`src/rtl/butterfly_pipe.sv`:
```
// Pipelined radix-2 DIT butterfly: a' = a + b*w, b' = a - b*w.
// Three register stages (products, rotate/round, add/sub/scale) under one
// global stall, with a tag sideband and a sticky saturation flag.
//
// Handshake: a transfer happens on a rising edge where valid & ready are both
// high. in_ready_o = out_ready_i | ~out_valid_o, so the whole pipe advances
// together or holds together. A held output keeps its data unchanged until it
// is consumed.
module butterfly_pipe #(
  parameter int DATA_WIDTH = 16,
  parameter int FRAC_BITS  = 15,
  parameter int TAG_WIDTH  = 8
) (
  input  logic                        clk_i,
  input  logic                        rst_ni,
  input  logic                        in_valid_i,
  output logic                        in_ready_o,
  input  logic [1:0][DATA_WIDTH-1:0]  a_i,
  input  logic [1:0][DATA_WIDTH-1:0]  b_i,
  input  logic [1:0][FRAC_BITS+1:0]   twid_i,
  input  logic                        inv_i,
  input  logic                        scale_i,
  input  logic [TAG_WIDTH-1:0]        tag_i,
  output logic                        out_valid_o,
  input  logic                        out_ready_i,
  output logic [1:0][DATA_WIDTH-1:0]  a_o,
  output logic [1:0][DATA_WIDTH-1:0]  b_o,
  output logic [TAG_WIDTH-1:0]        tag_o,
  output logic                        ovf_o,
  input  logic                        clr_ovf_i
);

  localparam int DW = DATA_WIDTH;
  localparam int TW = FRAC_BITS + 2;
  localparam int PW = DW + TW;          // product width
  localparam int SW = PW + 1;           // rotation sum width
  localparam int RW = SW - FRAC_BITS;   // width after the rounding shift

  localparam logic signed [SW-1:0] RND_HALF =
    {{(SW - FRAC_BITS){1'b0}}, 1'b1, {(FRAC_BITS - 1){1'b0}}};

  // True when an RW-bit signed value fits into DW bits.
  function automatic logic fits(input logic [RW-1:0] v);
    return (&v[RW-1:DW-1]) | ~(|v[RW-1:DW-1]);
  endfunction

  // Clamp an RW-bit signed value to the DW-bit range.
  function automatic logic [DW-1:0] sat(input logic [RW-1:0] v);
    if (fits(v)) return v[DW-1:0];
    else if (v[RW-1]) return {1'b1, {(DW-1){1'b0}}};
    else return {1'b0, {(DW-1){1'b1}}};
  endfunction

  // Sign-extend a DW+1 add/sub result to RW bits so sat/fits can be reused.
  function automatic logic [RW-1:0] sx(input logic [DW:0] s);
    return {{(RW-DW-1){s[DW]}}, s};
  endfunction

  // (s + 1) >>> 1 on a DW+1 value; the result always fits DW bits.
  function automatic logic [DW-1:0] halve(input logic [DW:0] s);
    logic [DW:0] t;
    t = s + {{DW{1'b0}}, 1'b1};
    return DW'(t >> 1);
  endfunction

  function automatic logic [DW-1:0] fin(input logic [DW:0] s, input logic sc);
    return sc ? halve(s) : sat(sx(s));
  endfunction

  // Global advance: every stage moves when the output slot is free or drained.
  logic adv;
  assign adv        = out_ready_i | ~out_valid_o;
  assign in_ready_o = adv;

  // ---------------- Stage 1: four products ----------------
  logic signed [PW-1:0] bre_x, bim_x, wre_x, wim_x;
  assign bre_x = $signed({{TW{b_i[0][DW-1]}}, b_i[0]});
  assign bim_x = $signed({{TW{b_i[1][DW-1]}}, b_i[1]});
  assign wre_x = $signed({{DW{twid_i[0][TW-1]}}, twid_i[0]});
  assign wim_x = $signed({{DW{twid_i[1][TW-1]}}, twid_i[1]});

  logic                   s1_valid, s1_inv, s1_scale;
  logic signed [PW-1:0]   s1_rr, s1_ii, s1_ri, s1_ir;
  logic [1:0][DW-1:0]     s1_a;
  logic [TAG_WIDTH-1:0]   s1_tag;

  // Capture products and the per-transaction controls on acceptance.
  always_ff @(posedge clk_i or negedge rst_ni) begin
    if (!rst_ni) begin
      s1_valid <= 1'b0;
      s1_inv   <= 1'b0;
      s1_scale <= 1'b0;
      s1_rr    <= '0;
      s1_ii    <= '0;
      s1_ri    <= '0;
      s1_ir    <= '0;
      s1_a     <= '0;
      s1_tag   <= '0;
    end else if (adv) begin
      s1_valid <= in_valid_i;
      s1_inv   <= inv_i;
      s1_scale <= scale_i;
      s1_rr    <= bre_x * wre_x;
      s1_ii    <= bim_x * wim_x;
      s1_ri    <= bre_x * wim_x;
      s1_ir    <= bim_x * wre_x;
      s1_a     <= a_i;
      s1_tag   <= tag_i;
    end
  end

  // ---------------- Stage 2: rotate, round, saturate ----------------
  logic signed [SW-1:0] p_rr, p_ii, p_ri, p_ir, sum_re, sum_im;
  logic [RW-1:0]        q_re, q_im;
  logic                 clip2;
  assign p_rr = $signed({s1_rr[PW-1], s1_rr});
  assign p_ii = $signed({s1_ii[PW-1], s1_ii});
  assign p_ri = $signed({s1_ri[PW-1], s1_ri});
  assign p_ir = $signed({s1_ir[PW-1], s1_ir});

  // Multiply by w, or by conj(w) for the inverse transform.
  always_comb begin
    sum_re = '0;
    sum_im = '0;
    if (s1_inv) begin
      sum_re = p_rr + p_ii;
      sum_im = p_ir - p_ri;
    end else begin
      sum_re = p_rr - p_ii;
      sum_im = p_ri + p_ir;
    end
  end

  assign q_re  = RW'((sum_re + RND_HALF) >>> FRAC_BITS);
  assign q_im  = RW'((sum_im + RND_HALF) >>> FRAC_BITS);
  assign clip2 = s1_valid & ~(fits(q_re) & fits(q_im));

  logic                 s2_valid, s2_scale;
  logic [1:0][DW-1:0]   s2_a, s2_rot;
  logic [TAG_WIDTH-1:0] s2_tag;

  // Register the rounded, saturated rotation alongside a.
  always_ff @(posedge clk_i or negedge rst_ni) begin
    if (!rst_ni) begin
      s2_valid <= 1'b0;
      s2_scale <= 1'b0;
      s2_a     <= '0;
      s2_rot   <= '0;
      s2_tag   <= '0;
    end else if (adv) begin
      s2_valid  <= s1_valid;
      s2_scale  <= s1_scale;
      s2_a      <= s1_a;
      s2_rot[0] <= sat(q_re);
      s2_rot[1] <= sat(q_im);
      s2_tag    <= s1_tag;
    end
  end

  // ---------------- Stage 3: add/sub, scale or saturate ----------------
  logic signed [DW:0] add_re, add_im, sub_re, sub_im;
  logic               clip3;
  assign add_re = $signed({s2_a[0][DW-1], s2_a[0]}) + $signed({s2_rot[0][DW-1], s2_rot[0]});
  assign add_im = $signed({s2_a[1][DW-1], s2_a[1]}) + $signed({s2_rot[1][DW-1], s2_rot[1]});
  assign sub_re = $signed({s2_a[0][DW-1], s2_a[0]}) - $signed({s2_rot[0][DW-1], s2_rot[0]});
  assign sub_im = $signed({s2_a[1][DW-1], s2_a[1]}) - $signed({s2_rot[1][DW-1], s2_rot[1]});
  assign clip3  = s2_valid & ~s2_scale &
                  ~(fits(sx(add_re)) & fits(sx(add_im)) & fits(sx(sub_re)) & fits(sx(sub_im)));

  // Output register; holds while the consumer stalls.
  always_ff @(posedge clk_i or negedge rst_ni) begin
    if (!rst_ni) begin
      out_valid_o <= 1'b0;
      a_o         <= '0;
      b_o         <= '0;
      tag_o       <= '0;
    end else if (adv) begin
      out_valid_o <= s2_valid;
      a_o[0]      <= fin(add_re, s2_scale);
      a_o[1]      <= fin(add_im, s2_scale);
      b_o[0]      <= fin(sub_re, s2_scale);
      b_o[1]      <= fin(sub_im, s2_scale);
      tag_o       <= s2_tag;
    end
  end

  // Sticky overflow: a clip on an advancing stage sets it and beats a clear.
  always_ff @(posedge clk_i or negedge rst_ni) begin
    if (!rst_ni) begin
      ovf_o <= 1'b0;
    end else if (adv & (clip2 | clip3)) begin
      ovf_o <= 1'b1;
    end else if (clr_ovf_i) begin
      ovf_o <= 1'b0;
    end
  end

endmodule
```
`config.mk`:
```
export PLATFORM = asap7
export DESIGN_NAME = butterfly_pipe
export DESIGN_NICKNAME = d
export VERILOG_FILES = /design/src/rtl/butterfly_pipe.sv
export SDC_FILE = /design/constraint.sdc
export NUM_CORES = 2
export LEC_CHECK = 0
export ABC_AREA = 1
export BUFFER_PORTS_ARGS = -buffer_cell BUFx3_ASAP7_75t_R
export CORE_MARGIN = 1
export CORE_UTILIZATION = 31
export CORNER = TC
export DETAILED_ROUTE_END_ITERATION = 12
export PLACE_DENSITY_LB_ADDON = 0.05
export SLEW_MARGIN = 20
export SYNTH_ARGS = -nofsm -noshare
export SYNTH_HDL_FRONTEND = slang
export SYNTH_SLANG_ARGS = --single-unit
```
`constraint.sdc`:
```
# times in ps, capacitances in fF
create_clock -name clk_i -period 1405 [get_ports clk_i]
set_input_delay 70.25 -clock clk_i [delete_from_list [all_inputs] [get_ports clk_i]]
set_output_delay 70.25 -clock clk_i [all_outputs]
set_load 10 [all_outputs]
```
`asap7_excerpts/config.mk`:
```
# Some lines of asap7/config.mk
# The design's config.mk overrides what is set with ?=.
export DONT_USE_CELLS          = *x1p*_ASAP7* *xp*_ASAP7*
export DONT_USE_CELLS          += SDF* ICG*
export IO_PLACER_H             ?= M4
export IO_PLACER_V             ?= M5
export MIN_ROUTING_LAYER       ?= M2
export MIN_CLK_ROUTING_LAYER   ?= M4
export MAX_ROUTING_LAYER       ?= M7
```
`asap7_excerpts/tech.lef`:
```
# Some lines of asap7/lef/asap7_tech_1x_201209.lef
LAYER M1
  TYPE ROUTING ;
  DIRECTION VERTICAL ;
  PITCH 0.036 ;
  WIDTH 0.018 ;
END M1
LAYER M2
  TYPE ROUTING ;
  DIRECTION HORIZONTAL ;
  WIDTH 0.018 ;
  PITCH 0.045 0.036 ;
END M2
LAYER M3
  TYPE ROUTING ;
  DIRECTION VERTICAL ;
  PITCH 0.036 ;
  WIDTH 0.018 ;
END M3
LAYER M4
  TYPE ROUTING ;
  DIRECTION HORIZONTAL ;
  PITCH 0.048 ;
  WIDTH 0.024 ;
END M4
LAYER M5
  TYPE ROUTING ;
  DIRECTION VERTICAL ;
  PITCH 0.048 ;
  WIDTH 0.024 ;
END M5
LAYER M6
  TYPE ROUTING ;
  DIRECTION HORIZONTAL ;
  PITCH 0.064 ;
  WIDTH 0.032 ;
END M6
LAYER M7
  TYPE ROUTING ;
  DIRECTION VERTICAL ;
  PITCH 0.064 ;
  WIDTH 0.032 ;
  TYPE ROUTING ;
  DIRECTION VERTICAL ;
END M7
# Some lines of asap7/lef/asap7sc7p5t_28_R_1x_220121a.lef
SITE asap7sc7p5t
  CLASS CORE ;
  SIZE 0.054 BY 0.270 ;
END asap7sc7p5t
```
`asap7_excerpts/setRC.tcl`:
```
# Some lines of asap7/setRC.tcl
# kohm/um and fF/um, for estimates until the routed wires are extracted.
set_layer_rc -layer M2 -resistance 4.62311E-02 -capacitance 1.84542E-01
set_layer_rc -layer M3 -resistance 3.63251E-02 -capacitance 1.53955E-01
set_layer_rc -layer M4 -resistance 2.03083E-02 -capacitance 1.89434E-01
set_layer_rc -layer M5 -resistance 1.93005E-02 -capacitance 1.71593E-01
set_layer_rc -layer M6 -resistance 1.18619E-02 -capacitance 1.76146E-01
set_layer_rc -layer M7 -resistance 1.25311E-02 -capacitance 1.47030E-01
set_wire_rc -signal -resistance 3.23151E-02 -capacitance 1.73323E-01
set_wire_rc -clock -resistance 5.13971E-02 -capacitance 1.44549E-01
```
`asap7_excerpts/cells.lib`:
```
/* Parts of the Liberty data used for synthesis and timing (excerpt, values as in the source). It
   holds, for a selection of cell families, the type with the most instances after synthesis. Some
   cells of the worst setup path after synthesis are included. Some of that path's arcs have their
   delay table, in full. Further tables are examples, with their first few index points only. Units
   and nominal conditions, the same in each file, are given once. Other cells, attributes and tables
   are omitted. */
/* asap7/lib/NLDM/asap7sc7p5t_AO_RVT_TT_nldm_211120.lib.gz */
library (asap7sc7p5t_AO_RVT_TT_nldm_211120) {
  delay_model : table_lookup;
  capacitive_load_unit (1,ff);
  leakage_power_unit : "1pW";
  time_unit : "1ps";
  voltage_unit : "1V";
  nom_temperature : 25;
  nom_voltage : 0.7;
  operating_conditions (PVT_0P7V_25C) {
    process : 1;
    temperature : 25;
    voltage : 0.7;
  }
  lu_table_template (delay_template_7x7_x1) {
    variable_1 : input_net_transition;
    variable_2 : total_output_net_capacitance;
  }
  cell (AO21x1_ASAP7_75t_R) {
    area : 0.08748;
    pin (Y) {
      direction : output;
      function : "(A1 * A2) + (B)";
      max_capacitance : 46.08;
      timing () {
        related_pin : "A1";
        timing_sense : positive_unate;
        timing_type : combinational;
        cell_fall (delay_template_7x7_x1) {
          index_1 ("5, 10, 20, 40, 80, 160, 320");
          index_2 ("0.72, 1.44, 2.88, 5.76, 11.52, 23.04, 46.08");
          values ( \
            "19.7031, 22.7409, 27.9998, 37.6705, 56.4655, 93.8288, 168.438", \
            "21.1685, 24.2102, 29.479, 39.152, 57.9507, 95.3155, 169.927", \
            "24.4273, 27.4572, 32.7291, 42.4191, 61.2048, 98.5724, 173.187", \
            "29.9196, 33.0527, 38.3962, 48.1216, 66.9248, 104.294, 178.916", \
            "37.4254, 40.6912, 46.1233, 55.9614, 74.99, 112.415, 187.007", \
            "47.9508, 51.4268, 57.055, 66.9553, 86.0345, 123.617, 198.318", \
            "62.997, 66.9094, 72.9047, 83.1086, 101.932, 139.464, 214.216" \
          );
        }
      }
    }
    pin (A1) {
      direction : input;
      capacitance : 0.556025;
    }
    pin (A2) {
      direction : input;
      capacitance : 0.57002;
    }
    pin (B) {
      direction : input;
      capacitance : 0.570737;
    }
  }
}
/* asap7/lib/NLDM/asap7sc7p5t_INVBUF_RVT_TT_nldm_220122.lib.gz */
library (asap7sc7p5t_INVBUF_RVT_TT_nldm_211120) {
  lu_table_template (delay_template_7x7_x1) {
    variable_1 : input_net_transition;
    variable_2 : total_output_net_capacitance;
  }
  cell (BUFx2_ASAP7_75t_R) {
    area : 0.0729;
    pin (Y) {
      direction : output;
      function : "A";
      max_capacitance : 92.16;
      timing () {
        related_pin : "A";
        timing_sense : positive_unate;
        timing_type : combinational;
        cell_rise (delay_template_7x7_x1) {
          index_1 ("5, 10, 20, 40, 80, 160, 320");
          index_2 ("1.44, 2.88, 5.76, 11.52, 23.04, 46.08, 92.16");
          values ( \
            "17.1391, 20.4947, 26.5415, 38.1179, 60.9729, 106.576, 197.685", \
            "18.9382, 22.2233, 28.3809, 39.8884, 62.7182, 108.327, 199.436", \
            "22.2077, 25.515, 31.5351, 43.0399, 65.9169, 111.526, 202.637", \
            "27.6291, 31.04, 37.1229, 48.6769, 71.4952, 117.088, 208.215", \
            "34.9755, 38.488, 44.615, 56.2311, 79.1033, 124.755, 215.846", \
            "44.65, 48.4698, 54.6971, 66.3408, 89.2373, 135.164, 226.117", \
            "56.8816, 61.3067, 67.9985, 79.7046, 102.412, 148.057, 239.265" \
          );
        }
      }
    }
    pin (A) {
      direction : input;
      capacitance : 0.534279;
    }
  }
  cell (INVx1_ASAP7_75t_R) {
    area : 0.04374;
    leakage_power () {
      value : 51.1588;
    }
    pin (Y) {
      direction : output;
      function : "!A";
      max_capacitance : 46.08;
    }
    pin (A) {
      direction : input;
      capacitance : 0.619928;
    }
  }
}
/* asap7/lib/NLDM/asap7sc7p5t_SIMPLE_RVT_TT_nldm_211120.lib.gz */
library (asap7sc7p5t_SIMPLE_RVT_TT_nldm_211120) {
  lu_table_template (delay_template_7x7_x1) {
    variable_1 : input_net_transition;
    variable_2 : total_output_net_capacitance;
  }
  power_lut_template (power_template_7x7_x1) {
    variable_1 : input_transition_time;
    variable_2 : total_output_net_capacitance;
  }
  cell (AND2x2_ASAP7_75t_R) {
    area : 0.08748;
    leakage_power () {
      value : 149.786;
    }
    pin (Y) {
      direction : output;
      function : "(A * B)";
      max_capacitance : 92.16;
      timing () {
        related_pin : "B";
        timing_sense : positive_unate;
        timing_type : combinational;
        cell_rise (delay_template_7x7_x1) {
          index_1 ("5, 10, 20, 40, 80, 160, 320");
          index_2 ("1.44, 2.88, 5.76, 11.52, 23.04, 46.08, 92.16");
          values ( \
            "19.3874, 22.9997, 29.2926, 41.028, 63.9819, 109.645, 200.823", \
            "21.042, 24.6474, 30.9179, 42.684, 65.5665, 111.298, 202.421", \
            "24.0901, 27.6689, 33.958, 45.7099, 68.6626, 114.338, 205.529", \
            "29.1856, 32.8519, 39.2134, 50.9233, 73.883, 119.549, 210.757", \
            "35.9253, 39.6315, 46.0417, 57.8838, 80.9535, 126.654, 217.862", \
            "44.7857, 48.6958, 55.1477, 66.9493, 90.0904, 136.087, 227.247", \
            "55.5272, 59.9823, 66.7524, 78.5316, 101.355, 147.208, 238.648" \
          );
        }
      }
    }
    pin (A) {
      direction : input;
      capacitance : 0.483326;
    }
    pin (B) {
      direction : input;
      capacitance : 0.526322;
    }
  }
  cell (FAx1_ASAP7_75t_R) {
    area : 0.20412;
    leakage_power () {
      value : 212.189;
    }
    pin (CON) {
      direction : output;
      function : "(!A * !B) + (!A * !CI) + (!B * !CI)";
      max_capacitance : 46.08;
      internal_power () {
        related_pin : "CI";
        when : "(!A * B)";
        rise_power (power_template_7x7_x1) {
          index_1 ("5, 10");
          index_2 ("0.72, 1.44");
          values ( \
            "0.210659, 0.211477", \
            "0.209169, 0.209889" \
          );
        }
      }
    }
    pin (SN) {
      direction : output;
      function : "(A * B * !CI) + (A * !B * CI) + (!A * B * CI) + (!A * !B * !CI)";
      max_capacitance : 46.08;
    }
    pin (A) {
      direction : input;
      capacitance : 1.82696;
    }
    pin (B) {
      direction : input;
      capacitance : 1.99671;
    }
    pin (CI) {
      direction : input;
      capacitance : 1.49446;
    }
  }
  cell (NAND2x1_ASAP7_75t_R) {
    area : 0.08748;
    leakage_power () {
      value : 91.2355;
    }
    pin (Y) {
      direction : output;
      function : "(!A) + (!B)";
      max_capacitance : 46.08;
    }
    pin (A) {
      direction : input;
      capacitance : 0.990183;
    }
    pin (B) {
      direction : input;
      capacitance : 0.990331;
    }
  }
  cell (NOR2x1_ASAP7_75t_R) {
    area : 0.08748;
    leakage_power () {
      value : 82.0628;
    }
    pin (Y) {
      direction : output;
      function : "(!A * !B)";
      max_capacitance : 46.08;
    }
    pin (A) {
      direction : input;
      capacitance : 1.00136;
    }
    pin (B) {
      direction : input;
      capacitance : 1.01718;
    }
  }
}
```
======== The excerpt's cells in the synthesized netlist ========
instances and area
  cell              number  area (um^2)
  INVx1             2201    96.272
  AND2x2            1262    110.400
  FAx1              1015    207.182
  NOR2x1            885     77.420
  NAND2x1           612     53.538
  AO21x1            525     45.927
  BUFx2             362     26.390
  other types (36)  2353    397.553
  all cells         9215    1014.681

======== Cell delays on the worst setup path before layout ========
OpenSTA, ideal clock, no wires.
start of the path
  path kind ............................... input -> register
  arrival at the input port ............... 70.2 ps
arcs
  cell             arc      edge in and out  input slew (ps)  load capacitance (fF)  arc delay (ps)
  BUFx2            A->Y     rise->rise       0.0              4.92                   23.0
  BUFx2            A->Y     rise->rise       25.3             5.00                   31.4
  BUFx2            A->Y     rise->rise       25.9             5.92                   33.5
  AND2x2           B->Y     rise->rise       29.8             1.49                   26.7
  FAx1             CI->CON  rise->fall       12.5             1.97                   23.9
  FAx1             CON->SN  fall->rise       37.7             0.62                   20.4
  INVx1            A->Y     rise->fall       33.4             1.92                   18.4
  XOR2x2           B->Y     fall->rise       20.6             1.69                   38.6
  AND3x1           C->Y     rise->rise       13.8             3.01                   35.7
  NOR2x1           B->Y     rise->fall       31.9             1.83                   19.3
  FAx1             A->SN    fall->fall       20.4             0.62                   40.3
  INVx1            A->Y     fall->rise       25.4             1.82                   18.4
  [11 not listed]  n/a      n/a              n/a              n/a                    n/a
  AO21x1           A1->Y    fall->fall       14.4             1.47                   25.8
  AO21x1           A1->Y    fall->fall       14.7             0.55                   22.0
  AO21x1           A1->Y    fall->fall       9.1              1.47                   24.0
  AO21x1           A1->Y    fall->fall       14.9             1.47                   25.9
  AO21x1           A1->Y    fall->fall       14.7             1.47                   25.8
  AO21x1           A1->Y    fall->fall       14.7             1.47                   25.8
  AO21x1           A1->Y    fall->fall       14.7             2.02                   27.8
  AO21x1           A1->Y    fall->fall       18.2             1.47                   27.0
  AO21x1           A1->Y    fall->fall       14.7             1.47                   25.9
  AO21x1           A1->Y    fall->fall       14.7             0.84                   23.2
  XNOR2x2          B->Y     fall->fall       10.7             0.95                   26.3
  OAI21x1          A2->Y    fall->rise       10.4             0.56                   11.2
end of the path
  arrival time ............................ 955.7 ps
  data required time ...................... 1376.7 ps
  path slack .............................. 421.0 ps

==> results.sh <==
export IMPL_relSlewSlack_pct=25.9
export IMPL_first_pass_iters=6
export IMPL_numCtsBuffers=24
export IMPL_clock_sinks=323
export IMPL_fin_crit_sh_pct=68.0
export IMPL_fmax_ghz=1.05
export IMPL_cp_end_kind="flop"
export IMPL_cts_tree="done"
export IMPL_routed_wl_mm=26.9
export IMPL_grt_ovfl_total=0
export IMPL_postSynthCellCount=9215
export IMPL_setup_viol=0
export IMPL_cp_max_fo=36
export IMPL_ios=188
export IMPL_start_kind="primary input"
export IMPL_skew_ps=12.1
export IMPL_required_ps=1465
export IMPL_avgSynthCellArea_um2=0.110
export IMPL_arrival_ps=1016
export IMPL_tightest_slew_ps=237
export IMPL_drtIter0Drc=1561
export IMPL_maxSlewViolCount=0
export IMPL_clk_insertion_delay_late_ps=92
export IMPL_num_vias=69800
export IMPL_n_antenna_cell=0
export IMPL_gp_congestion=0.565
export IMPL_numPortBuffers=187
export IMPL_grt_max_degree=109
export IMPL_die_area_um2=3510
export IMPL_htreeDepth=1
export IMPL_yosysTopAreaCellShare_pct=20.4
export IMPL_crit_type="primary input to flop"
export IMPL_vias_per_cell=6.90
export IMPL_area_growth_pct=4.14
export IMPL_cts_root_buf="BUFx16f"
export IMPL_die_height_um=59.2
export IMPL_r2r_start="s1_inv"
export IMPL_fin_setup_tns_ps=0
export IMPL_fp_row_count=211
export IMPL_holdBufCountCts=70
export IMPL_hold_path_startpoint="tag_i[7]"
export IMPL_final_hold_viol_count=0
export IMPL_crit_path_top_delay_cell="FAx1"
export IMPL_yosysSeqAreaShare_pct=12.1
export IMPL_rsz0062_at_grt="false"
export IMPL_grt_pass1_vias=67400
export IMPL_cts_resized=0
export IMPL_yosys_cell_types_count=43
export IMPL_drcViolationCount=0
export IMPL_wl_per_cell_um=2.65
export IMPL_layout_nets=10600
export IMPL_grt_pass1_wl_mm=40.2
export IMPL_layout_common_cells="2,197 x INVx1, 1,262 x AND2x2, 1,015 x FAx1"
export IMPL_postCtsSetupBuffers=0
export IMPL_ys_warnings_count=1
export IMPL_core_um2=3250
export IMPL_clkSlewWorstSetupHoldPaths_ps=15
export IMPL_ys_seq_elements=323
export IMPL_drive_above_1_share_pct=26.5
export IMPL_layout_commonest_cell="INVx1"
export IMPL_fin_crit_ps=956
export IMPL_synth_area_top_cells="FAx1 20%, DFFASRHQNx1 12%, AND2x2 11%, XOR2x2 9.6%, INVx1 9.5%"
export IMPL_worstSetupStartpoint="b_i[3]"
export IMPL_ant_nets=0
export IMPL_cp_common_cell="AO21x1"
export IMPL_start_util_pct=31.2
export IMPL_status="complete, no violations"
export IMPL_synthesis_area_um2=1010
export IMPL_synth_top_cell_by_area="FAx1"
export IMPL_hpwl_mm=21.7
export IMPL_maxCapViolCount=0
export IMPL_grt_usage_pct=9.20
export IMPL_hp_class="primary input to flop"
export IMPL_die_w_um=59.2
export IMPL_max_stage_delay_ps=52
export IMPL_nFillCells=16900
export IMPL_clk_path_buf_depth=3
worst max-delay path, delay by kind of cell:
kind | cells | cell delay (ps)
AOI/OAI and AO/OA | 13 | 333
xor gates and xnor gates | 2 | 67
adders and majority gates | 7 | 253
buffers and inverters | 7 | 161
and+or+nand+nor | 3 | 102
cell usage after synthesis:
master       number
OR2x2            14
NOR2x2           27
AOI21x1         327
AO211x2           1
AOI211x1          5
INVx1          2201
AO21x1          525
MAJx2            34
AND5x1            1
BUFx2           362
NAND2x1         612
XNOR2x2         103
NOR3x1           47
AOI22x1          28
OR3x1            38
BUFx6f            5
NAND2x2          25
FAx1           1015
NOR3x2            2
OR4x1             5
AO32x1           51
NAND3x2           2
OAI22x1          24
NAND3x1         114
OAI21x1         347
TIEHIx1           1
AO221x1          17
BUFx12f           3
DFFASRHQNx1     323
AO22x1           10
OA211x2           7
OA21x2           81
XOR2x1            2
AND4x1            5
AOI221x1          2
AND3x1           75
INVx2             9
INVx3             1
XOR2x2          606
BUFx3             7
NOR2x1          885
BUFx4f            4
AND2x2         1262
routing by layer:
layer / up-vias / track usage, % / wire length (um) / part of all wire (%)
M6: 0 / 0 / 0 / 0
M3: 2283 / 18.8 / 13000 / 48
M1: 25200 / - / - / -
M7: - / 0 / 0 / 0
M4: 120 / 1.15 / 1390 / 5.2
M5: 4 / 0.949 / 403 / 1.5
M2: 42200 / 23.8 / 12100 / 45
worst paths after layout:
path	depth (start not counted)	slack [ps]	end
worst max-delay path	32	449	s1_rr[29]
worst min-delay path	3	20	s1_tag[7]
worst max register to register	27	486	ovf_o
worst min register to register	1	57	a_o[23]
max in group asynchronous	5	1111	s1_ii[28]
min in group asynchronous	3	24	b_o[28]
through the flow:
| step | worst slack, ps | cells | utilization [%] | hold WS (ps) | area, um^2 |
|---|---|---|---|---|---|
| 3_3_place_gp | 349 | 10000 | 31.9 | 57.1 | 1040 |
| 6_report | 449 | 10100 | 32.5 | 20.2 | 1060 |
| 5_1_grt | 411 | 10100 | 32.5 | 8.03 | 1060 |
| 3_5_place_dp | 364 | 10000 | 31.9 | 57.0 | 1040 |
| 4_1_cts | 467 | 10100 | 32.5 | 0.118 | 1060 |
| 2_1_floorplan | 421 | 9537 | - | 49.1 | 1030 |
layout make-up:
| cell class | instances | area, um^2 | area share, % |
|---|---|---|---|
| Inverter | 2211 | 97.0 | 9.18 |
| Tie cell | 323 | 14.1 | 1.34 |
| Multi-Input combinational cell | 6299 | 766 | 72.5 |
| Clock inverter | 10 | 1.21 | 0.115 |
| Clock buffer | 32 | 11.7 | 1.10 |
| Tap cell | 635 | 18.5 | 1.75 |
| Timing Repair Buffer | 291 | 25.4 | 2.41 |
| Sequential cell | 323 | 122 | 11.6 |
sequential cells by signal, indices dropped and copies added, names as in the netlist:
signal / count
ovf_o: 1
s2_tag: 8
s2_rot: 32
s1_scale: 1
s1_ri: 33
b_o: 32
s2_valid: 1
s1_rr: 33
s1_valid: 1
s2_a: 32
s1_ir: 33
a_o: 32
s1_a: 32
out_valid_o: 1
tag_o: 8
s1_tag: 8
s1_ii: 33
s1_inv: 1
s2_scale: 1
kinds of logic after synthesis:
kind of cell / synth area share [%]
and+or+nand+nor: 28.4
buffers and inverters: 12.4
AOI/OAI and AO/OA: 15.0
adders and majority gates: 20.9
xor gates and xnor gates: 11.2
DFF: 12.1
other: 0.00431
Power is not shown: default switching activity piles up to over one toggle a cycle in this logic, so the estimate is an artifact.
